Note: the PDK is modified. The flow below ran on ASAP7 with modified .lib files, in which the cells' delays, pin capacitances and power were randomly rescaled. The results are therefore not those of the original ASAP7. The other PDK files (.lef, .gds, wire RC) are unchanged.

==> src/rtl/seq_div_4bit.sv <==
// Restoring divider: one quotient bit per clock over sign-stripped magnitudes,
// with a final FIX cycle that restores signs and raises divide-by-zero/overflow flags.
module seq_div_4bit #(
  parameter int WIDTH = 4
) (
  input  logic             clk,
  input  logic             rst,
  input  logic             start,
  input  logic             sgn,
  input  logic [WIDTH-1:0] A,
  input  logic [WIDTH-1:0] B,
  output logic             busy,
  output logic             done,
  output logic [WIDTH-1:0] Q,
  output logic [WIDTH-1:0] R,
  output logic             div_by_zero,
  output logic             overflow
);

  localparam int CW = $clog2(WIDTH + 1);

  localparam logic [1:0] S_IDLE   = 2'd0;
  localparam logic [1:0] S_DIVIDE = 2'd1;
  localparam logic [1:0] S_FIX    = 2'd2;

  logic [1:0]       state_q, state_d;
  logic [CW-1:0]    cnt_q, cnt_d;
  logic             sgn_q, sgn_d;
  logic             sa_q, sa_d;
  logic             sb_q, sb_d;
  logic             dbz_q, dbz_d;
  logic [WIDTH:0]   rem_q, rem_d;
  logic [WIDTH-1:0] dvd_q, dvd_d;
  logic [WIDTH:0]   magb_q, magb_d;

  logic             busy_q, busy_d;
  logic             done_q, done_d;
  logic [WIDTH-1:0] q_q, q_d;
  logic [WIDTH-1:0] r_q, r_d;
  logic             dz_q, dz_d;
  logic             ov_q, ov_d;

  logic             a_neg, b_neg;
  logic [WIDTH:0]   a_ext, b_ext;
  logic [WIDTH:0]   mag_a, mag_b;
  logic [WIDTH+1:0] sh, trial;
  logic             q_neg;
  logic [WIDTH-1:0] q_fix, r_fix, r_low;

  // Sign-extend to WIDTH+1 so the most-negative operand still has a magnitude.
  always_comb begin
    a_neg = sgn & A[WIDTH-1];
    b_neg = sgn & B[WIDTH-1];
    a_ext = {a_neg, A};
    b_ext = {b_neg, B};
    mag_a = a_neg ? (~a_ext + 1'b1) : a_ext;
    mag_b = b_neg ? (~b_ext + 1'b1) : b_ext;
  end

  // Remainder stays below |B| < 2^WIDTH, so sh never sets its top bit and trial's MSB is a true sign.
  always_comb begin
    sh    = {rem_q, dvd_q[WIDTH-1]};
    trial = sh - {1'b0, magb_q};
  end

  always_comb begin
    q_neg = sa_q ^ sb_q;
    q_fix = q_neg ? (~dvd_q + 1'b1) : dvd_q;
    r_low = rem_q[WIDTH-1:0];
    r_fix = sa_q ? (~r_low + 1'b1) : r_low;
  end

  always_comb begin
    state_d = state_q;
    cnt_d   = cnt_q;
    sgn_d   = sgn_q;
    sa_d    = sa_q;
    sb_d    = sb_q;
    dbz_d   = dbz_q;
    rem_d   = rem_q;
    dvd_d   = dvd_q;
    magb_d  = magb_q;
    busy_d  = busy_q;
    done_d  = 1'b0;
    q_d     = q_q;
    r_d     = r_q;
    dz_d    = dz_q;
    ov_d    = ov_q;

    case (state_q)
      S_IDLE: begin
        if (start) begin
          sgn_d  = sgn;
          sa_d   = a_neg;
          sb_d   = b_neg;
          magb_d = mag_b;
          dvd_d  = mag_a[WIDTH-1:0];
          cnt_d  = CW'(WIDTH);
          busy_d = 1'b1;
          if (B == '0) begin
            // Park |A| in the remainder so FIX re-signs it back into A.
            dbz_d   = 1'b1;
            rem_d   = mag_a;
            state_d = S_FIX;
          end else begin
            dbz_d   = 1'b0;
            rem_d   = '0;
            state_d = S_DIVIDE;
          end
        end
      end

      S_DIVIDE: begin
        if (!trial[WIDTH+1]) begin
          rem_d = trial[WIDTH:0];
          dvd_d = {dvd_q[WIDTH-2:0], 1'b1};
        end else begin
          rem_d = sh[WIDTH:0];
          dvd_d = {dvd_q[WIDTH-2:0], 1'b0};
        end
        cnt_d = cnt_q - 1'b1;
        if (cnt_q == CW'(1)) begin
          state_d = S_FIX;
        end
      end

      S_FIX: begin
        state_d = S_IDLE;
        busy_d  = 1'b0;
        done_d  = 1'b1;
        r_d     = r_fix;
        dz_d    = dbz_q;
        if (dbz_q) begin
          q_d  = '1;
          ov_d = 1'b0;
        end else begin
          q_d  = q_fix;
          // Signed magnitudes never exceed 2^(WIDTH-1); only a positive 2^(WIDTH-1) fails to fit.
          ov_d = sgn_q & ~q_neg & dvd_q[WIDTH-1];
        end
      end

      default: begin
        state_d = S_IDLE;
        busy_d  = 1'b0;
      end
    endcase
  end

  always_ff @(posedge clk or posedge rst) begin
    if (rst) begin
      state_q <= S_IDLE;
      cnt_q   <= '0;
      sgn_q   <= 1'b0;
      sa_q    <= 1'b0;
      sb_q    <= 1'b0;
      dbz_q   <= 1'b0;
      rem_q   <= '0;
      dvd_q   <= '0;
      magb_q  <= '0;
      busy_q  <= 1'b0;
      done_q  <= 1'b0;
      q_q     <= '0;
      r_q     <= '0;
      dz_q    <= 1'b0;
      ov_q    <= 1'b0;
    end else begin
      state_q <= state_d;
      cnt_q   <= cnt_d;
      sgn_q   <= sgn_d;
      sa_q    <= sa_d;
      sb_q    <= sb_d;
      dbz_q   <= dbz_d;
      rem_q   <= rem_d;
      dvd_q   <= dvd_d;
      magb_q  <= magb_d;
      busy_q  <= busy_d;
      done_q  <= done_d;
      q_q     <= q_d;
      r_q     <= r_d;
      dz_q    <= dz_d;
      ov_q    <= ov_d;
    end
  end

  assign busy        = busy_q;
  assign done        = done_q;
  assign Q           = q_q;
  assign R           = r_q;
  assign div_by_zero = dz_q;
  assign overflow    = ov_q;

endmodule

==> config.mk <==
export PLATFORM = asap7
export DESIGN_NAME = seq_div_4bit
export DESIGN_NICKNAME = d
export VERILOG_FILES = /design/src/rtl/seq_div_4bit.sv
export SDC_FILE = /design/constraint.sdc
export NUM_CORES = 1
export LEC_CHECK = 0
export BC_NLDM_LIB_FILES = /design/modified/asap7sc7p5t_AO_RVT_FF_nldm_211120.lib /design/modified/asap7sc7p5t_INVBUF_RVT_FF_nldm_220122.lib /design/modified/asap7sc7p5t_OA_RVT_FF_nldm_211120.lib /design/modified/asap7sc7p5t_SIMPLE_RVT_FF_nldm_211120.lib /design/modified/asap7sc7p5t_SEQ_RVT_FF_nldm_220123.lib
export BUFFER_PORTS_ARGS = -buffer_cell BUFx4_ASAP7_75t_R
export CORE_UTILIZATION = 54
export CORNER = BC
export CTS_CLUSTER_DIAMETER = 15
export CTS_CLUSTER_SIZE = 28
export DETAILED_ROUTE_END_ITERATION = 7
export GPL_TIMING_DRIVEN = 1
export PLACE_DENSITY = 0.88
export SYNTH_ARGS = -nofsm -noshare
export SYNTH_HDL_FRONTEND = slang
export SYNTH_SLANG_ARGS = --single-unit
export TNS_END_PERCENT = 100
==> constraint.sdc <==
# times in ps, capacitances in fF
create_clock -name clk -period 130 [get_ports clk]
set_clock_uncertainty 5 [all_clocks]
set_input_delay 26 -clock clk [delete_from_list [all_inputs] [get_ports clk]]
set_output_delay 26 -clock clk [all_outputs]
set_load 5 [all_outputs]
==> asap7_excerpts/config.mk <==
# Excerpt of asap7/config.mk
# The design's config.mk overrides what is set with ?=.
export DONT_USE_CELLS          = *x1p*_ASAP7* *xp*_ASAP7*
export DONT_USE_CELLS          += SDF* ICG*
export IO_PLACER_H             ?= M4
export IO_PLACER_V             ?= M5
export MIN_ROUTING_LAYER       ?= M2
export MIN_CLK_ROUTING_LAYER   ?= M4
export MAX_ROUTING_LAYER       ?= M7
==> asap7_excerpts/tech.lef <==
# Excerpt of asap7/lef/asap7_tech_1x_201209.lef
LAYER M2
  TYPE ROUTING ;
  DIRECTION HORIZONTAL ;
  WIDTH 0.018 ;
  PITCH 0.045 0.036 ;
END M2
LAYER M3
  TYPE ROUTING ;
  DIRECTION VERTICAL ;
  PITCH 0.036 ;
  WIDTH 0.018 ;
END M3
LAYER M4
  TYPE ROUTING ;
  DIRECTION HORIZONTAL ;
  PITCH 0.048 ;
  WIDTH 0.024 ;
END M4
LAYER M5
  TYPE ROUTING ;
  DIRECTION VERTICAL ;
  PITCH 0.048 ;
  WIDTH 0.024 ;
END M5
LAYER M6
  TYPE ROUTING ;
  DIRECTION HORIZONTAL ;
  PITCH 0.064 ;
  WIDTH 0.032 ;
END M6
LAYER M7
  TYPE ROUTING ;
  DIRECTION VERTICAL ;
  PITCH 0.064 ;
  WIDTH 0.032 ;
  TYPE ROUTING ;
  DIRECTION VERTICAL ;
END M7
# Excerpt of asap7/lef/asap7sc7p5t_28_R_1x_220121a.lef
SITE asap7sc7p5t
  CLASS CORE ;
  SIZE 0.054 BY 0.270 ;
END asap7sc7p5t
==> asap7_excerpts/setRC.tcl <==
# Excerpt of asap7/setRC.tcl
# kohm/um and fF/um, for estimates until the routed wires are extracted.
set_layer_rc -layer M2 -resistance 4.62311E-02 -capacitance 1.84542E-01
set_layer_rc -layer M3 -resistance 3.63251E-02 -capacitance 1.53955E-01
set_layer_rc -layer M4 -resistance 2.03083E-02 -capacitance 1.89434E-01
set_layer_rc -layer M5 -resistance 1.93005E-02 -capacitance 1.71593E-01
set_layer_rc -layer M6 -resistance 1.18619E-02 -capacitance 1.76146E-01
set_layer_rc -layer M7 -resistance 1.25311E-02 -capacitance 1.47030E-01
set_wire_rc -signal -resistance 3.23151E-02 -capacitance 1.73323E-01
set_wire_rc -clock -resistance 5.13971E-02 -capacitance 1.44549E-01
==> asap7_excerpts/modified/cells.lib <==
/* modified .lib (not the original values) */
/* An excerpt, not the whole library; the values are the modified ones that the flow read. It holds,
   for a selection of cell families, the type with the most instances after synthesis (run 1). It
   also covers part of the worst setup path after synthesis (run 1). Some of that path's arcs have
   their delay table, with only the index points near the path's slews and loads. Of an arc's
   conditions, only those that set its delay on the path are kept. The other tables are samples, cut
   to their first index points. All files have the units and conditions of the first. Everything
   else is left out. */
/* /design/modified/asap7sc7p5t_AO_RVT_FF_nldm_211120.lib (modified) */
library (asap7sc7p5t_AO_RVT_FF_nldm_211120) {
  delay_model : table_lookup;
  capacitive_load_unit (1,ff);
  leakage_power_unit : "1pW";
  time_unit : "1ps";
  voltage_unit : "1V";
  nom_voltage : 0.77;
  lu_table_template (delay_template_7x7_x1) {
    variable_1 : input_net_transition;
    variable_2 : total_output_net_capacitance;
  }
  cell (AO21x1_ASAP7_75t_R) {
    area : 0.08748;
    leakage_power () {
      value : 100.879;
    }
    pin (Y) {
      direction : output;
      function : "(A1 * A2) + (B)";
      timing () {
        related_pin : "A1";
        timing_sense : positive_unate;
        timing_type : combinational;
        cell_rise (delay_template_7x7_x1) {
          index_1 ("5, 10");
          index_2 ("0.72, 1.44");
          values ( \
            "7.87552, 9.32838", \
            "8.43629, 9.89152" \
          );
        }
      }
    }
    pin (A1) {
      direction : input;
      capacitance : 0.694409;
      rise_capacitance : 0.694409;
      fall_capacitance : 0.684989;
    }
    pin (A2) {
      direction : input;
      capacitance : 0.710274;
      rise_capacitance : 0.710274;
      fall_capacitance : 0.710081;
    }
    pin (B) {
      direction : input;
      capacitance : 0.710599;
      rise_capacitance : 0.702036;
      fall_capacitance : 0.710599;
    }
  }
}
/* /design/modified/asap7sc7p5t_INVBUF_RVT_FF_nldm_220122.lib (modified) */
library (asap7sc7p5t_INVBUF_RVT_FF_nldm_211120) {
  lu_table_template (delay_template_7x7_x1) {
    variable_1 : input_net_transition;
    variable_2 : total_output_net_capacitance;
  }
  cell (BUFx2_ASAP7_75t_R) {
    area : 0.0729;
    leakage_power () {
      value : 141.775;
    }
    pin (Y) {
      direction : output;
      function : "A";
      timing () {
        related_pin : "A";
        timing_sense : positive_unate;
        timing_type : combinational;
        cell_rise (delay_template_7x7_x1) {
          index_1 ("5, 10");
          index_2 ("1.44, 2.88, 5.76");
          values ( \
            "8.34145, 9.84477, 12.5105", \
            "9.34375, 10.8432, 13.5106" \
          );
        }
      }
    }
    pin (A) {
      direction : input;
      capacitance : 0.484715;
      rise_capacitance : 0.484715;
      fall_capacitance : 0.484433;
    }
  }
  cell (INVx1_ASAP7_75t_R) {
    area : 0.04374;
    leakage_power () {
      value : 41.4226;
    }
    pin (Y) {
      direction : output;
      function : "!A";
      timing () {
        related_pin : "A";
        timing_sense : negative_unate;
        timing_type : combinational;
        cell_fall (delay_template_7x7_x1) {
          index_1 ("5, 10, 20");
          index_2 ("1.44, 2.88, 5.76");
          values ( \
            "4.14621, 6.32408, 10.6595", \
            "5.15886, 7.39031, 11.6835", \
            "6.60413, 9.33329, 13.812" \
          );
        }
      }
    }
    pin (A) {
      direction : input;
      capacitance : 0.813622;
      rise_capacitance : 0.813577;
      fall_capacitance : 0.813622;
    }
  }
}
/* /design/modified/asap7sc7p5t_OA_RVT_FF_nldm_211120.lib (modified) */
library (asap7sc7p5t_OA_RVT_FF_nldm_211120) {
  lu_table_template (delay_template_7x7_x1) {
    variable_1 : input_net_transition;
    variable_2 : total_output_net_capacitance;
  }
  power_lut_template (power_template_7x7_x1) {
    variable_1 : input_transition_time;
    variable_2 : total_output_net_capacitance;
  }
  cell (OA21x2_ASAP7_75t_R) {
    area : 0.10206;
    leakage_power () {
      value : 166.934;
    }
    pin (Y) {
      direction : output;
      function : "(A1 * B) + (A2 * B)";
      timing () {
        related_pin : "A1";
        timing_sense : positive_unate;
        timing_type : combinational;
        cell_rise (delay_template_7x7_x1) {
          index_1 ("5, 10");
          index_2 ("1.44, 2.88, 5.76");
          values ( \
            "11.8351, 13.75, 17.03", \
            "12.941, 14.8563, 18.1338" \
          );
        }
      }
      internal_power () {
        related_pin : "B";
        when : "(!A1 * A2)";
        rise_power (power_template_7x7_x1) {
          index_1 ("5, 10");
          index_2 ("1.44, 2.88, 5.76");
          values ( \
            "0.386925, 0.404831, 0.424785", \
            "0.376411, 0.393129, 0.414143" \
          );
        }
      }
    }
    pin (A1) {
      direction : input;
      capacitance : 0.544154;
      rise_capacitance : 0.536906;
      fall_capacitance : 0.544154;
    }
    pin (A2) {
      direction : input;
      capacitance : 0.570671;
      rise_capacitance : 0.570671;
      fall_capacitance : 0.57061;
    }
    pin (B) {
      direction : input;
      capacitance : 0.559962;
      rise_capacitance : 0.559962;
      fall_capacitance : 0.553742;
    }
  }
}
/* /design/modified/asap7sc7p5t_SIMPLE_RVT_FF_nldm_211120.lib (modified) */
library (asap7sc7p5t_SIMPLE_RVT_FF_nldm_250407) {
  lu_table_template (delay_template_7x7) {
    variable_1 : input_net_transition;
    variable_2 : total_output_net_capacitance;
  }
  power_lut_template (power_template_7x7) {
    variable_1 : input_transition_time;
    variable_2 : total_output_net_capacitance;
  }
  cell (AND2x2_ASAP7_75t_R) {
    area : 0.08748;
    pin (Y) {
      direction : output;
      function : "(A * B)";
      timing () {
        related_pin : "B";
        timing_sense : positive_unate;
        timing_type : combinational;
        cell_fall (delay_template_7x7) {
          index_1 ("10, 20");
          index_2 ("1.44, 2.88");
          values ( \
            "10.5886, 12.1141", \
            "12.7633, 14.2784" \
          );
        }
      }
    }
    pin (A) {
      direction : input;
      capacitance : 0.537251;
      rise_capacitance : 0.537251;
      fall_capacitance : 0.526524;
    }
    pin (B) {
      direction : input;
      capacitance : 0.54816;
      rise_capacitance : 0.547332;
      fall_capacitance : 0.54816;
    }
  }
  cell (AND3x1_ASAP7_75t_R) {
    area : 0.08748;
    cell_leakage_power : 67.0616;
    leakage_power () {
      value : 67.0616;
    }
    pin (Y) {
      direction : output;
      function : "(A * B * C)";
      internal_power () {
        related_pin : "C";
        rise_power (power_template_7x7) {
          index_1 ("5, 10, 20");
          index_2 ("0.72, 1.44");
          values ( \
            "0.467141, 0.479827", \
            "0.453367, 0.465916", \
            "0.440587, 0.448796" \
          );
        }
      }
    }
    pin (A) {
      direction : input;
      capacitance : 0.620656;
      rise_capacitance : 0.619801;
      fall_capacitance : 0.620656;
    }
    pin (B) {
      direction : input;
      capacitance : 0.581825;
      rise_capacitance : 0.581825;
      fall_capacitance : 0.571212;
    }
    pin (C) {
      direction : input;
      capacitance : 0.613146;
      rise_capacitance : 0.613146;
      fall_capacitance : 0.601804;
    }
  }
  cell (FAx1_ASAP7_75t_R) {
    area : 0.20412;
    pin (CON) {
      direction : output;
      function : "(!A * !B) + (!A * !CI) + (!B * !CI)";
      timing () {
        related_pin : "CI";
        timing_sense : negative_unate;
        timing_type : combinational;
        when : "(!A * B)";
        cell_rise (delay_template_7x7) {
          index_1 ("5, 10");
          index_2 ("1.44, 2.88");
          values ( \
            "12.1499, 17.4497", \
            "13.1653, 18.5032" \
          );
        }
      }
    }
    pin (SN) {
      direction : output;
      function : "(A * B * !CI) + (A * !B * CI) + (!A * B * CI) + (!A * !B * !CI)";
    }
    pin (A) {
      direction : input;
      capacitance : 2.41107;
      rise_capacitance : 2.41107;
      fall_capacitance : 2.40885;
    }
    pin (B) {
      direction : input;
      capacitance : 2.64554;
      rise_capacitance : 2.64168;
      fall_capacitance : 2.64554;
    }
    pin (CI) {
      direction : input;
      capacitance : 1.94852;
      rise_capacitance : 1.94587;
      fall_capacitance : 1.94852;
    }
  }
  cell (MAJx2_ASAP7_75t_R) {
    area : 0.13122;
    cell_leakage_power : 148.269;
    leakage_power () {
      value : 148.269;
    }
    pin (Y) {
      direction : output;
      function : "(A * B) + (A * C) + (B * C)";
    }
    pin (A) {
      direction : input;
      capacitance : 0.778905;
      rise_capacitance : 0.778905;
      fall_capacitance : 0.778544;
    }
    pin (B) {
      direction : input;
      capacitance : 1.47583;
      rise_capacitance : 1.46279;
      fall_capacitance : 1.47583;
    }
    pin (C) {
      direction : input;
      capacitance : 1.27093;
      rise_capacitance : 1.26792;
      fall_capacitance : 1.27093;
    }
  }
  cell (NAND2x1_ASAP7_75t_R) {
    area : 0.08748;
    cell_leakage_power : 127.79;
    leakage_power () {
      value : 127.79;
    }
    pin (Y) {
      direction : output;
      function : "(!A) + (!B)";
      timing () {
        related_pin : "A";
        timing_sense : negative_unate;
        timing_type : combinational;
        cell_rise (delay_template_7x7) {
          index_1 ("5, 10, 20");
          index_2 ("0.72, 1.44, 2.88");
          values ( \
            "8.29779, 10.4402, 14.6048", \
            "10.0516, 12.2068, 16.3997", \
            "13.1549, 15.7193, 20.0775" \
          );
        }
      }
    }
    pin (A) {
      direction : input;
      capacitance : 1.07898;
      rise_capacitance : 1.07898;
      fall_capacitance : 1.04531;
    }
    pin (B) {
      direction : input;
      capacitance : 1.08055;
      rise_capacitance : 1.07894;
      fall_capacitance : 1.08055;
    }
  }
  cell (NOR3x1_ASAP7_75t_R) {
    area : 0.16038;
    cell_leakage_power : 75.6393;
    leakage_power () {
      value : 75.6393;
    }
    pin (Y) {
      direction : output;
      function : "(!A * !B * !C)";
      timing () {
        related_pin : "C";
        timing_sense : negative_unate;
        timing_type : combinational;
        cell_rise (delay_template_7x7) {
          index_1 ("5, 10");
          index_2 ("0.72, 1.44, 2.88");
          values ( \
            "6.53248, 7.97805, 10.8189", \
            "7.38683, 8.84692, 11.7001" \
          );
        }
      }
    }
    pin (A) {
      direction : input;
      capacitance : 1.66487;
      rise_capacitance : 1.66487;
      fall_capacitance : 1.6594;
    }
    pin (B) {
      direction : input;
      capacitance : 1.61993;
      rise_capacitance : 1.56278;
      fall_capacitance : 1.61993;
    }
    pin (C) {
      direction : input;
      capacitance : 1.57435;
      rise_capacitance : 1.51098;
      fall_capacitance : 1.57435;
    }
  }
  cell (OR3x1_ASAP7_75t_R) {
    area : 0.08748;
    cell_leakage_power : 95.3768;
    leakage_power () {
      value : 95.3768;
    }
    pin (Y) {
      direction : output;
      function : "(A) + (B) + (C)";
      timing () {
        related_pin : "A";
        timing_sense : positive_unate;
        timing_type : combinational;
        cell_rise (delay_template_7x7) {
          index_1 ("10, 20");
          index_2 ("0.72, 1.44");
          values ( \
            "9.79729, 11.5888", \
            "11.4497, 13.267" \
          );
        }
      }
    }
    pin (A) {
      direction : input;
      capacitance : 0.660232;
      rise_capacitance : 0.660232;
      fall_capacitance : 0.658992;
    }
    pin (B) {
      direction : input;
      capacitance : 0.619319;
      rise_capacitance : 0.607475;
      fall_capacitance : 0.619319;
    }
    pin (C) {
      direction : input;
      capacitance : 0.652731;
      rise_capacitance : 0.639495;
      fall_capacitance : 0.652731;
    }
  }
  cell (TIEHIx1_ASAP7_75t_R) {
    area : 0.04374;
    cell_leakage_power : 1.34051;
    leakage_power () {
      value : 1.34051;
    }
    pin (H) {
      direction : output;
      function : "1";
    }
  }
  cell (XNOR2x2_ASAP7_75t_R) {
    area : 0.16038;
    cell_leakage_power : 197.587;
    leakage_power () {
      value : 197.587;
    }
    pin (Y) {
      direction : output;
      function : "(A * B) + (!A * !B)";
      timing () {
        related_pin : "B";
        timing_sense : negative_unate;
        timing_type : combinational;
        when : "!A";
        cell_fall (delay_template_7x7) {
          index_1 ("5, 10");
          index_2 ("1.44, 2.88, 5.76");
          values ( \
            "27.016, 29.8702, 34.5463", \
            "28.3361, 31.1847, 35.8601" \
          );
        }
      }
    }
    pin (A) {
      direction : input;
      capacitance : 0.952371;
      rise_capacitance : 0.94673;
      fall_capacitance : 0.952371;
    }
    pin (B) {
      direction : input;
      capacitance : 0.892619;
      rise_capacitance : 0.892619;
      fall_capacitance : 0.808031;
    }
  }
}
/* /design/modified/asap7sc7p5t_SEQ_RVT_FF_nldm_220123.lib (modified) */
library (asap7sc7p5t_SEQ_RVT_FF_nldm_220123) {
  lu_table_template (delay_template_7x7) {
    variable_1 : input_net_transition;
    variable_2 : total_output_net_capacitance;
  }
  power_lut_template (passive_power_template_7x1) {
    variable_1 : input_transition_time;
  }
  cell (DFFASRHQNx1_ASAP7_75t_R) {
    area : 0.37908;
    leakage_power () {
      value : 310.794;
    }
    pin (QN) {
      direction : output;
      function : "IQN";
      timing () {
        related_pin : "CLK";
        timing_sense : non_unate;
        timing_type : rising_edge;
        cell_rise (delay_template_7x7) {
          index_1 ("5, 10");
          index_2 ("1.44, 2.88, 5.76");
          values ( \
            "28.7378, 32.8768, 39.7482", \
            "29.8207, 33.9617, 40.8317" \
          );
        }
      }
    }
    pin (CLK) {
      direction : input;
      capacitance : 0.553467;
      rise_capacitance : 0.553467;
      fall_capacitance : 0.553254;
      internal_power () {
        when : "(!D * !RESETN * !SETN * !QN)";
        rise_power (passive_power_template_7x1) {
          index_1 ("5, 10");
          values ( \
            "0.458265, 0.451634" \
          );
        }
      }
    }
    pin (D) {
      direction : input;
      capacitance : 0.685772;
      rise_capacitance : 0.685772;
      fall_capacitance : 0.682562;
    }
    pin (RESETN) {
      direction : input;
      capacitance : 0.8832;
      rise_capacitance : 0.8832;
      fall_capacitance : 0.880333;
    }
    pin (SETN) {
      direction : input;
      capacitance : 1.28091;
      rise_capacitance : 1.27832;
      fall_capacitance : 1.28091;
    }
    ff (IQN,IQNN) {
      clear : "!SETN";
      clocked_on : "CLK";
      next_state : "!D";
      preset : "!RESETN";
    }
  }
}
(results with the modified .lib)
# ---- Yosys cells after proc, flatten, opt, wreduce, memory -nomap -nowiden
# Index checks and enable logic that the tools add are counted.
dict set report classes {
  addsub 6
  n_mul 0
  div_mod_pow 0
  n_lt_le_gt_ge 0
  eq_ne 5
  shifts 0
  n_mux 23
  bitwise_logic 11
  n_reduce_logical 7
}
# operator count
set op_table {}
lappend op_table {{5-bit two-way mux} 5}
lappend op_table {{4-bit two-way mux} 4}
lappend op_table {{5-bit by 1-bit adder with 5-bit output (second input constant)} 2}
lappend op_table {{5-bit NOT} 2}
lappend op_table {{5-bit one-hot mux with 2 select lines} 1}
lappend op_table {{4-bit by 1-bit adder with 4-bit output (second input constant)} 2}
lappend op_table {{4-bit NOT} 2}
lappend op_table {{4-bit one-hot mux with 2 select lines} 1}
lappend op_table {{2-bit AND reduction} 4}
lappend op_table {{2-bit two-way mux} 3}
lappend op_table {{3-bit one-hot mux with 2 select lines} 1}
lappend op_table {{6-bit by 5-bit subtractor with 6-bit output} 1}
lappend op_table {{1-bit two-way mux} 5}
lappend op_table {{1-bit bitwise AND} 4}
lappend op_table {{4-bit zero test} 1}
lappend op_table {{2-bit inequality test (second input constant)} 2}
lappend op_table {{2-bit one-hot mux with 2 select lines} 1}
lappend op_table {{3-bit by 1-bit == test with 1-bit output (second input constant)} 1}
lappend op_table {{3-bit two-way mux} 1}
lappend op_table {{3-bit by 1-bit subtractor with 3-bit output (second input constant)} 1}
lappend op_table {{2-bit by 1-bit == test with 1-bit output (second input constant)} 1}
lappend op_table {{2-bit == test (second input constant)} 1}
lappend op_table {{2-bit zero test} 1}
lappend op_table {{1-bit NOT} 2}
lappend op_table {{3 further kinds} 3}
dict set report word_totals {
  ff_bits 35
  latchBits 0
  ram_bits 0
  mem_bits_ro 0
  in_bits 12
  out_inout_bits 12
  memories 0
}

# ---- Depth between registers and ports, before layout
# Gate-level depths: netlist (run 1).
dict set report logic_depth {
  depth_word 7
  depth_mapped 7
  mapped_depth_nobuf 7
}

# ---- Worst setup path after synthesis (run 1)
# Ideal clock, no wire load.
dict set report synth_timing {
  path_type {reg2reg}
  from {reg magb_q[0]}
  to {reg rem_q[2]}
  arrival_time_ps 139.3
  t_required_ps 114.6
  path_slack_ps -24.7
  path_stages_with_launch 8
  path_buffers 0
  synth_period_minus_slack_ps 154.7
  cell_sequence {DFFASRHQNx1 > INVx1 > AND2x2 > FAx1 > XNOR2x2 > XNOR2x2 > NOR3x1 > OR3x1}
}
dict set report synth_via {
  elab_chain_cells 3
}
# element line_no
set synth_rtl {}
lappend synth_rtl {{from (decl)} 34} ;# logic [WIDTH:0] magb_q, magb_d;
lappend synth_rtl {{from (signal assigned)} 176} ;# magb_q <= magb_d;
lappend synth_rtl {{6-bit by 5-bit subtractor with 6-bit output} 63} ;# trial = sh - {1'b0, magb_q};
lappend synth_rtl {{5-bit two-way mux} 114} ;# if (!trial[WIDTH+1]) begin
lappend synth_rtl {{5-bit one-hot mux with 2 select lines} 90} ;# case (state_q)
lappend synth_rtl {{to (signal assigned)} 174} ;# rem_q <= rem_d;
lappend synth_rtl {{to (decl)} 32} ;# logic [WIDTH:0] rem_q, rem_d;
# No other way between the ends.
# A chain may end at the register's enable or synchronous reset.

# ---- Final worst setup path (run 1)
# Ends and elaborated chain as after synthesis.

# ---- The excerpt's cells in the synthesized netlist (run 1)
# cell_type count total_area_um2
set synth_cells_by_type {}
lappend synth_cells_by_type {DFFASRHQNx1 34 12.889}
lappend synth_cells_by_type {INVx1 32 1.400}
lappend synth_cells_by_type {AND3x1 20 1.750}
lappend synth_cells_by_type {OA21x2 18 1.837}
lappend synth_cells_by_type {AO21x1 18 1.575}
lappend synth_cells_by_type {NAND2x1 12 1.050}
lappend synth_cells_by_type {BUFx2 12 0.875}
lappend synth_cells_by_type {AND2x2 11 0.962}
lappend synth_cells_by_type {OR3x1 10 0.875}
lappend synth_cells_by_type {XNOR2x2 9 1.443}
lappend synth_cells_by_type {MAJx2 2 0.262}
lappend synth_cells_by_type {FAx1 1 0.204}
lappend synth_cells_by_type {NOR3x1 1 0.160}
lappend synth_cells_by_type {TIEHIx1 1 0.044}
lappend synth_cells_by_type {{types not in the excerpt (20)} 59 7.261}
lappend synth_cells_by_type {total 240 32.586}

# ---- Cell delays on the worst setup path before layout (run 1)
# Ideal clock, no wire load.
dict set report synth_path_start {
  path_type {reg2reg}
  launch_clock_arrival_ps 0.0
}
# cell_type pins edges in_slew_ps load_fF arc_delay_ps t_out_ps
set synth_arcs {}
lappend synth_arcs {DFFASRHQNx1 {CLK to QN} {rise to rise} 0.0 2.51 30.7 30.7}
lappend synth_arcs {INVx1 {A to Y} {rise to fall} 17.8 2.97 9.0 39.8}
lappend synth_arcs {AND2x2 {B to Y} {fall to fall} 11.8 1.95 11.5 51.3}
lappend synth_arcs {FAx1 {CI to CON} {fall to rise} 5.8 2.16 15.0 66.3}
lappend synth_arcs {XNOR2x2 {B to Y} {rise to rise} 28.4 0.89 27.5 93.8}
lappend synth_arcs {XNOR2x2 {B to Y} {rise to fall} 8.5 1.57 28.2 122.0}
lappend synth_arcs {NOR3x1 {C to Y} {fall to rise} 9.8 0.66 7.2 129.2}
lappend synth_arcs {OR3x1 {A to Y} {rise to rise} 12.4 0.69 10.1 139.3}
dict set report synth_path_end {
  arrival_time_ps 139.3
  t_required_ps 114.6
  path_slack_ps -24.7
}

(results with the modified .lib)
==> metrics, run 1 <==
cell family with most CP delay=XOR/XNOR gates; top-area cell type share of the netlist area=around two fifths; final setup fails=6; final worst-path cycle share=115.3%; Critical Path Source Type=register; final net count=355; Cells after Synth=240; total CTS buffers=5; critical path's slowest cell=DFFASRHQNx1; area of the mapped netlist=32.59 um2; Worst-Margin Slew=around 84 ps; Routed Wire Length=648 um; wire per inst=1.624 um; most frequent cell on the critical path=XNOR2x2; post-CTS sizing=0; post-layout min period=149.9 ps; post-route insts no fill=roughly 400; Starting Density=55.82%; violated checks=negative setup slack; Congestion Overflow GR=0; Core Region=roughly 58 um2; pwr/cell area=94,960 nW/um2; vias in the first global route=~2,400; Post-DP Area=~42 um2; outcome=complete, but fails checks; first-pass GRT wire length=1064 um; Die Width=9.768 um; critical-path cell list=INVx1 > AND2x2 > FAx1 > XNOR2x2 > XNOR2x2 > NOR3x1 > OR3x1; commonest cells in the netlist=DFFASRHQNx1 (34), INVx1 (32), AND3x1 (20); Design Area, Final=42.47 um2; Max Cap Violations=0; Fin. Hold Viols=0; Pre-Repair DR Iteration Count=4; CTS tree=built; relative slew slack=73.82%; setup slack after layout=-19.85 ps; total leakage power=34.08 nW; IO Port Bufs=23; Worst VDD drop=between 15 and 20 mV; Crit path arrival time=~160 ps; DRC marker count from the first detailed-route iteration=48; register area share after synthesis=39.55%; ys async rst share=100.0%; WS Path Type=reg -> reg; Vias/cell=6.434; post-synthesis cell type count=34; CP Data Required Time=140 ps; M2 WL=231 um; io pins=24; ys flop type=DFFASRHQNx1; Ys Warns=1; cell taking the most area after synthesis=DFFASRHQNx1; clk sinks=34; Slew Viols, Final=0; Max Freq=6.673 GHz; Hold/Removal Path Class=in -> async; synthesized area per cell=~0.14 um2; RSZ-0062 raised after global routing=true; crit-path max FO=3; gpl congestion=0.5534; Area contributors post-synth=DFFASRHQNx1 (40%), OA21x2 (5.6%), AND3x1 (5.4%); HPWL Detailed=522.8 um; H-tree Lvls=2; Max clock buf depth=2; Root Driver=BUFx2; CP Capture Type=register; Total Routing Usage GR=8.507%; final core occ=72.75%; share of cells above drive strength 1=44.31%; Detail Route Antenna Nets=0; DP Cell Count=388; Crit path largest cell delay=31 ps; M3 wire length=341 um; residual DRC count=0; largest net degree at the start of global routing=35; floorplan row count=28; Clock Latency Late Sink=~25 ps; via count=2,567; Tot Pwr=about 4 mW; die extent in y=about 9.8 um; WL M4=65 um; die area=approximately 95 um2; cts hold-fix bufs=0; Yosys reg bits=34; synthesis-to-finish area growth=30.34%; Sum Neg Setup Slack=-93.15 ps; Reg clk slew, reported paths=16 ps; CP Buf/Inv Count=1; number of diodes=0; most common cell in the netlist=DFFASRHQNx1
-- power breakdown --
part	leakage [nW]	internal (mW)	switching (mW)
sequential	6.50	0.920	0.146
clock	0.715	0.0949	0.142
combinational	26.9	1.63	1.10
total	34.1	2.65	1.39
-- cell families after synthesis --
| group | Yosys count | synth area share (%) |
|---|---|---|
| flip-flops | 34 | 39.55 |
| AO/OA/AOI/OAI | 71 | 24.25 |
| adder cells (fa/ha/maj) | 3 | 1.432 |
| XOR/XNOR | 12 | 5.906 |
| other | 1 | 0.1342 |
| AND/OR/NAND/NOR | 69 | 20.04 |
| buffers and inverters | 50 | 8.680 |
-- worst paths after layout --
| kind | from | to | slack, ps | cells after the start |
|---|---|---|---|---|
| worst max-delay path | magb_q[0] | rem_q[2] | -20 | 7 |
| worst min-delay path | rst | R[3] | 10 | 3 |
| worst max register to register | magb_q[0] | rem_q[2] | -20 | 7 |
| worst min register to register | Q[3] | Q[3] | 22 | 1 |
| max in group asynchronous | rst | magb_q[0] | 82 | 3 |
| min in group clk | B[3] | magb_q[3] | 13 | 3 |
-- final cells by class --
type / count / area [um2]
Clock buffer: 7 / 0.5978
Clock inverter: 1 / 0.05832
Fill cell: 273 / 15.91
Inverter: 34 / 1.531
Multi-Input combinational cell: 155 / 16.88
Sequential cell: 34 / 12.89
Tap cell: 56 / 1.633
Tie cell: 34 / 1.487
Timing Repair Buffer: 78 / 7.392
-- routing by layer --
layer | vias to the layer above | part of all wire [%] | GRT usage (%)
M2 | 1421 | 36 | 18.32
M4 | 11 | 10 | 2.639
M5 | 0 | 1.4 | 1.878
M3 | 150 | 53 | 18.38
M6 | 0 | 0 | 0
M1 | 985 | - | -
M7 | - | 0 | 0
-- layout by cell type (no fill, tap or decap), drive strengths merged, types with 11 or more instances in the layout --
cell,instances
AND2,11
BUF,85
OA21,18
TIEHI,34
AND3,20
AO21,18
INV,35
NAND2,13
DFFASRHQN,34
-- worst min-delay path: stages --
cell and delay [ps]:
BUFx4 10, INVx1 3, BUFx3 16
-- flip-flops by register name, indices dropped and copies added, names as in the netlist, 2 cells and up --
name     cells
R            4
dvd_q        4
state_q      2
rem_q        5
magb_q       4
cnt_q        3
Q            4
-- repair_timing --
item | 4_1_cts | 5_1_grt
pin swaps | 13 | 4
cloned | 0 | 0
setup buffers | 3 | 0
setup endpoints to repair | 6 | 6
-- stage by stage --
step	hold slack [ps]	worst slack, ps
floorplan	21.06	-24.41
global placement	21.80	-15.14
detailed placement	22.01	-18.83
CTS	13.38	-20.07
global route	10.98	-22.39
finish	9.821	-19.85
No activity file was read; power rests on OpenSTA's default activity.
==> inputs of run 2 (changes only) <==
Settings changed: ABC_AREA set to 1, CORE_UTILIZATION 54 to 55, PLACE_DENSITY 0.88 to 0.87.
Clock period 130 ps to 170 ps, I/O delays scaled along.
(results with the modified .lib)
==> metrics, run 2 <==
GRT M2 Usage=16.96% (-1.4 points); Detail Route Antenna Nets=0 (unchanged); combinational power share=62.4% (-5.3 points); total CTS buffers=5 (unchanged); Psw=1.110 mW (-20%); gpl congestion=0.5061 (-8.5%); GRT Max-Usage Layer=M3; clk sinks=34 (unchanged); Clock Power Share=6.5% (+0.6 points); GRT M4 Usage=2.477% (-0.16 points); Hold/Removal Path Class=in -> reg; outcome=completed; ys async rst share=100.0% (unchanged); r2r endpoint=rem_q[4]; io pins=24 (unchanged); post-layout min period=144.6 ps (-5.263 ps); CP Capture Type=register; floorplan row count=28 (unchanged); Worst Hold End=magb_q[0]; first-pass GRT wire length=928 um (-13%); H-tree Lvls=2 (unchanged); postcts setup bufs=0 (-3); Max Freq=6.916 GHz (+3.6%); Max Cap Violations=0 (unchanged); final setup fails=0 (-6); HPWL Detailed=448.5 um (-14%); RR Startpoint=magb_q[1]; sw frac=40.23% (+5.9 points); Slew Viols, Final=0 (unchanged); Core Region=57.56 um2 (-1.4%); share of cells above drive strength 1=26.06% (-18 points); largest net degree at the start of global routing=35 (unchanged); CTS tree=built; CP Buf/Inv Count=1 (unchanged); commonest non-fill, non-tap cell in the layout=INVx1; commonest cells in the netlist=INVx1 (44), DFFASRHQNx1 (34), NOR2x1 (30); most frequent cells in the layout=INVx1 (44), DFFASRHQNx1 (34), TIEHIx1 (34), NOR2x1 (30), AO21x1 (27); Critical Path Source Type=register; Largest register FFs=5 (unchanged); hold slack=14.99 ps (+5.167 ps); DRC marker count from the first detailed-route iteration=25 (-48%); wire per inst=1.512 um (-6.9%); Sum Neg Setup Slack=0 ps (+93.15 ps); ys flop type=DFFASRHQNx1; critical-path cell list=INVx1 > FAx1 > AOI211x1 > NOR2x1 > XOR2x2 > OAI21x1 > AO21x1; final worst-path cycle share=85.05% (-30 points); Crit path largest cell delay=45 ps (+14 ps); Clock Latency Late Sink=24 ps (about the same); Reg clk slew, reported paths=18 ps (about the same); Vias/cell=6.052 (-5.9%); Die Width=9.674 um (-0.96%); die extent in y=9.674 um (-0.96%); residual DRC count=0 (unchanged); Yosys reg bits=34 (unchanged); synthesis-to-finish area growth=17.87%; Worst-Margin Slew=63.92 ps (-19.86 ps); CP Data Required Time=179 ps (+39 ps); Root Driver=BUFx2; critical path's slowest cell=DFFASRHQNx1; Pre-Repair DR Iteration Count=2 (-2); WS Path Type=reg -> reg; Starting Density=56.28% (+0.46 points); R2R cell count=7 (unchanged); flop-to-flop setup slack=25 ps (+45 ps); total leakage power=25.68 nW (-25%); sequential share of power=31.1% (+4.7 points); Worst VDD drop=14.22 mV (-21%); Total Routing Usage GR=7.971% (-0.54 points); synthesized area per cell=0.1322 um2 (-2.6%); top-area cell type share of the netlist area=39.78% (+0.23 points); Cells after Synth=245 (+2.1%); post-synthesis cell type count=31 (-8.8%); IO Port Bufs=23 (unchanged); Ys Warns=1 (unchanged); hold path cells=2; most common cell in the netlist=INVx1; register area share after synthesis=39.78% (+0.23 points); area of the mapped netlist=32.40 um2 (-0.58%); vias in the first global route=2,089 (-12%); Crit path arrival time=154 ps (-6 ps); hold wc startpoint=B[0]; RSZ-0062 raised after global routing=false; cts hold-fix bufs=0 (unchanged); Internal Pwr Total=1.649 mW (-38%); Max clock buf depth=2 (unchanged); Fin. Hold Viols=0 (unchanged); relative slew slack=80.03% (+6.2 points); Largest Register=rem_q; post-CTS sizing=0 (unchanged); number of diodes=0 (unchanged); cell taking the most area after synthesis=DFFASRHQNx1; Congestion Overflow GR=0 (unchanged); crit-path max FO=6 (+3); via count=2,197 (-14%); Routed Wire Length=549 um (-15%); pwr/cell area=72,240 nW/um2 (-24%); cell family with most CP delay=flip-flops; final net count=319 (-10%); global routing usage on M3=17.12% (-1.3 points); die area=93.59 um2 (-1.9%); Area contributors post-synth=DFFASRHQNx1 (40%), NOR2x1 (8.1%), AO21x1 (7.3%)
[run 2: worst max-delay path by stage]
stage | start | slack [ps] | cells after the start | to
final | magb_q[1] | 25 | 7 | rem_q[4]
after global routing | magb_q[1] | 19 | 7 | rem_q[4]
after CTS | magb_q[1] | 26 | 7 | rem_q[4]
after detailed placement | magb_q[1] | 29 | 7 | rem_q[4]
after global placement | sa_q | 31 | 5 | Q[3]
after floorplan | rem_q[0] | 25 | 8 | rem_q[1]
[run 2: layout make-up]
class                      count  area [um2]
fill                         296       19.38
multi-input combinational    144       15.69
sequential                    34       12.89
timing repair buffer          33       3.222
inverter                      54       2.610
tap                           56       1.633
tie                           34       1.487
clock buffer                   6      0.5103
clock inverter                 2      0.1458
[run 2: power by group through the flow]
| stage | sequential [mW] | clock [mW] | combinational (mW) |
|---|---|---|---|
| after detailed placement | 0.868 | 0 | 1.72 |
| after floorplan | 0.809 | 0 | 1.60 |
| after global placement | 0.865 | 0 | 1.70 |
| after global routing | 0.866 | 0.189 | 1.79 |
| final | 0.857 | 0.180 | 1.72 |
| after CTS | 0.857 | 0.182 | 1.72 |
[run 2: metrics by stage]
stage	cells	power (mW)	setup slack, ps	util (%)	cell area, um2
after global placement	355	2.561	31.16	65.20	37.53
after global routing	363	2.841	18.87	66.34	38.19
final	363	2.759	25.41	66.34	38.19
after detailed placement	355	2.589	28.63	65.20	37.53
after floorplan	278	2.408	24.59	-	33.84
after CTS	363	2.763	25.85	66.34	38.19
[run 2: per-layer routing]
layer  vias up  part of all wire [%]  routed length [um]
M7           -                     0                   0
M3         132                    53                 291
M2        1190                    34                 187
M5           0                   2.4                  13
M6           0                     0                   0
M4          16                    10                  56
M1         859                     -                   -
[run 2: kinds of logic (layout without fill, tap and decap cells)]
family / after synthesis / in the layout / synth area share (%)
adders and majority gates: 1 / 1 / 0.6301
DFF: 34 / 34 / 39.78
other: 1 / 34 / 0.1350
and+or+nand+nor: 60 / 60 / 17.69
buffers and inverters: 66 / 95 / 11.66
AOI/OAI and AO/OA: 72 / 72 / 24.57
xor gates and xnor gates: 11 / 11 / 5.536
==> inputs of run 3 (changes only) <==
Settings changed: CORE_UTILIZATION 55 to 54, CTS_BUF_LIST set to BUFx16f_ASAP7_75t_R, PLACE_DENSITY 0.87 to 0.88.
Clock period 170 ps to 132 ps, I/O delays scaled along.
(results with the modified .lib)
==> metrics, run 3 (synthesized netlist as in run 2, its figures left out) <==
post-layout min period=131.7 ps (-12.90 ps); share of cells above drive strength 1=29.06% (+3.0 points); CP Capture Type=register; Slew Viols, Final=0 (unchanged); IO Port Bufs=23 (unchanged); crit-path max FO=2 (-4); Crit path arrival time=135 ps (-18 ps); CP Buf/Inv Count=1 (unchanged); Total Routing Usage GR=7.330% (-0.64 points); vias in the first global route=2,064 (-1.2%); R2R cell count=8 (+1); most frequent cell on the critical path=NOR2x1; Largest Register=rem_q; critical path's slowest cell=DFFASRHQNx1; DRC marker count from the first detailed-route iteration=20 (-20%); CP Data Required Time=136 ps (-43 ps); final setup fails=0 (unchanged); Congestion Overflow GR=0 (unchanged); most frequent cells in the layout=INVx1 (44), DFFASRHQNx1 (34), TIEHIx1 (34), NOR2x1 (30), AO21x1 (27); Worst VDD drop=20.18 mV (+42%); total CTS buffers=5 (unchanged); Starting Density=55.89% (-0.40 points); Routed Wire Length=536 um (-2.4%); Hold/Removal Path Class=in -> async; final worst-path cycle share=99.76% (+15 points); Critical Path Source Type=register; Vias/cell=5.949 (-1.7%); H-tree Lvls=2 (unchanged); die area=94.97 um2 (+1.5%); die extent in y=9.745 um (+0.73%); Worst-Margin Slew=41.96 ps (-21.96 ps); commonest non-fill, non-tap cell in the layout=INVx1; number of diodes=0 (unchanged); synthesis-to-finish area growth=26.42%; DP Cell Count=366 (+3.1%); cell family with most CP delay=flip-flops; Root Driver=BUFx16f; wire per inst=1.426 um (-5.7%); CP Launch Point=dvd_q[3]; gpl congestion=0.5094 (+0.65%); Fin. Hold Viols=0 (unchanged); clk sinks=34 (unchanged); RR Startpoint=dvd_q[3]; largest net degree at the start of global routing=26 (-26%); via count=2,237 (+1.8%); post-route insts no fill=376 (+3.6%); Clock Latency Late Sink=20 ps (-5 ps); Max Cap Violations=0 (unchanged); Largest register FFs=5 (unchanged); critical-path cell list=INVx2 > NOR2x1 > FAx1 > AOI211x1 > NOR2x1 > XOR2x2 > OAI21x1 > AO21x1; WS Path Type=reg -> reg; CP Depth=8 (+1); Reg clk slew, reported paths=6 ps (-12 ps); Seq. cell area=12.89 um2 (unchanged); RSZ-0062 raised after global routing=true; Detail Route Antenna Nets=0 (unchanged); Crit path largest cell delay=32 ps (-13 ps); Max Freq=7.594 GHz (+9.8%); Max clock buf depth=2 (unchanged); relative slew slack=86.89% (+6.9 points); Filler cells=298 (+0.68%); Core Region=57.97 um2 (+0.71%); io pins=24 (unchanged); Multi-input gate area=15.69 um2 (unchanged); Pre-Repair DR Iteration Count=4 (+2); Die Width=9.745 um (+0.73%); Tot Pwr=4.013 mW (+45%); first-pass GRT wire length=914 um (-1.5%); outcome=completed; CTS tree=built; pwr/cell area=97,990 nW/um2 (+36%); total leakage power=30.57 nW (+19%); hold slack=13.76 ps (-1.225 ps); residual DRC count=0 (unchanged); HPWL Detailed=443.8 um (-1.0%); floorplan row count=28 (unchanged); final net count=333 (+4.4%)
[run 3: cell types whose count changed in the layout (fill, tap and decap cells not counted), sizes merged]
cell	previous run	this run
BUF	39	52
[run 3: where the power goes]
| group | internal, mW | total, mW | switching [mW] |
|---|---|---|---|
| Clock | 0.346 | 0.513 | 0.167 |
| Combinational | 1.29 | 2.46 | 1.17 |
| Sequential | 0.900 | 1.04 | 0.141 |
| Total | 2.54 | 4.01 | 1.47 |
[run 3: through the flow]
step	area (um2)	setup TNS (ps)	util, %	setup slack (ps)
2_1_floorplan	33.84	-71.23	-	-12.96
3_3_place_gp	38.84	0	67.00	1.919
3_5_place_dp	38.84	-0.8216	67.00	-0.8216
4_1_cts	40.65	-0.4621	70.12	-0.4621
5_1_grt	40.96	-9.293	70.65	-3.578
6_report	40.96	0	70.65	0.3138
[run 3: cell type report]
type,instances,share of cell area [%]
tap,56,3.987
multi-input combinational,144,38.31
tie,34,3.631
sequential,34,31.47
inverter,54,6.408
clock buffer,5,3.916
clock inverter,2,0.2848
timing repair buffer,47,12.00
[run 3: repair_timing]
item                       4_1_cts  5_1_grt
gates resized for setup          0        2
setup buffers                    1        3
setup endpoints to repair        1        6
hold buffers                     0        0
pin swaps                        4       10
[run 3: worst paths after layout]
path                                to  slack, ps
max                           rem_q[4]        0.3
min                        div_by_zero         14
max reg2reg                   rem_q[4]        0.3
min reg2reg                   overflow         22
max in group asynchronous    magb_q[2]         76
min in group clk             magb_q[0]         14
[run 3: per-layer routing]
layer  global-route usage, %  routed length (um)  vias up  share of wire, %
M1                         -                   -      885                 -
M2                     15.74                 189     1215                35
M3                     15.18                 273      122                51
M4                     2.151                  57       15                11
M5                     2.507                  15        0               2.8
M6                         0                   0        0                 0
M7                         0                   0        -                 0
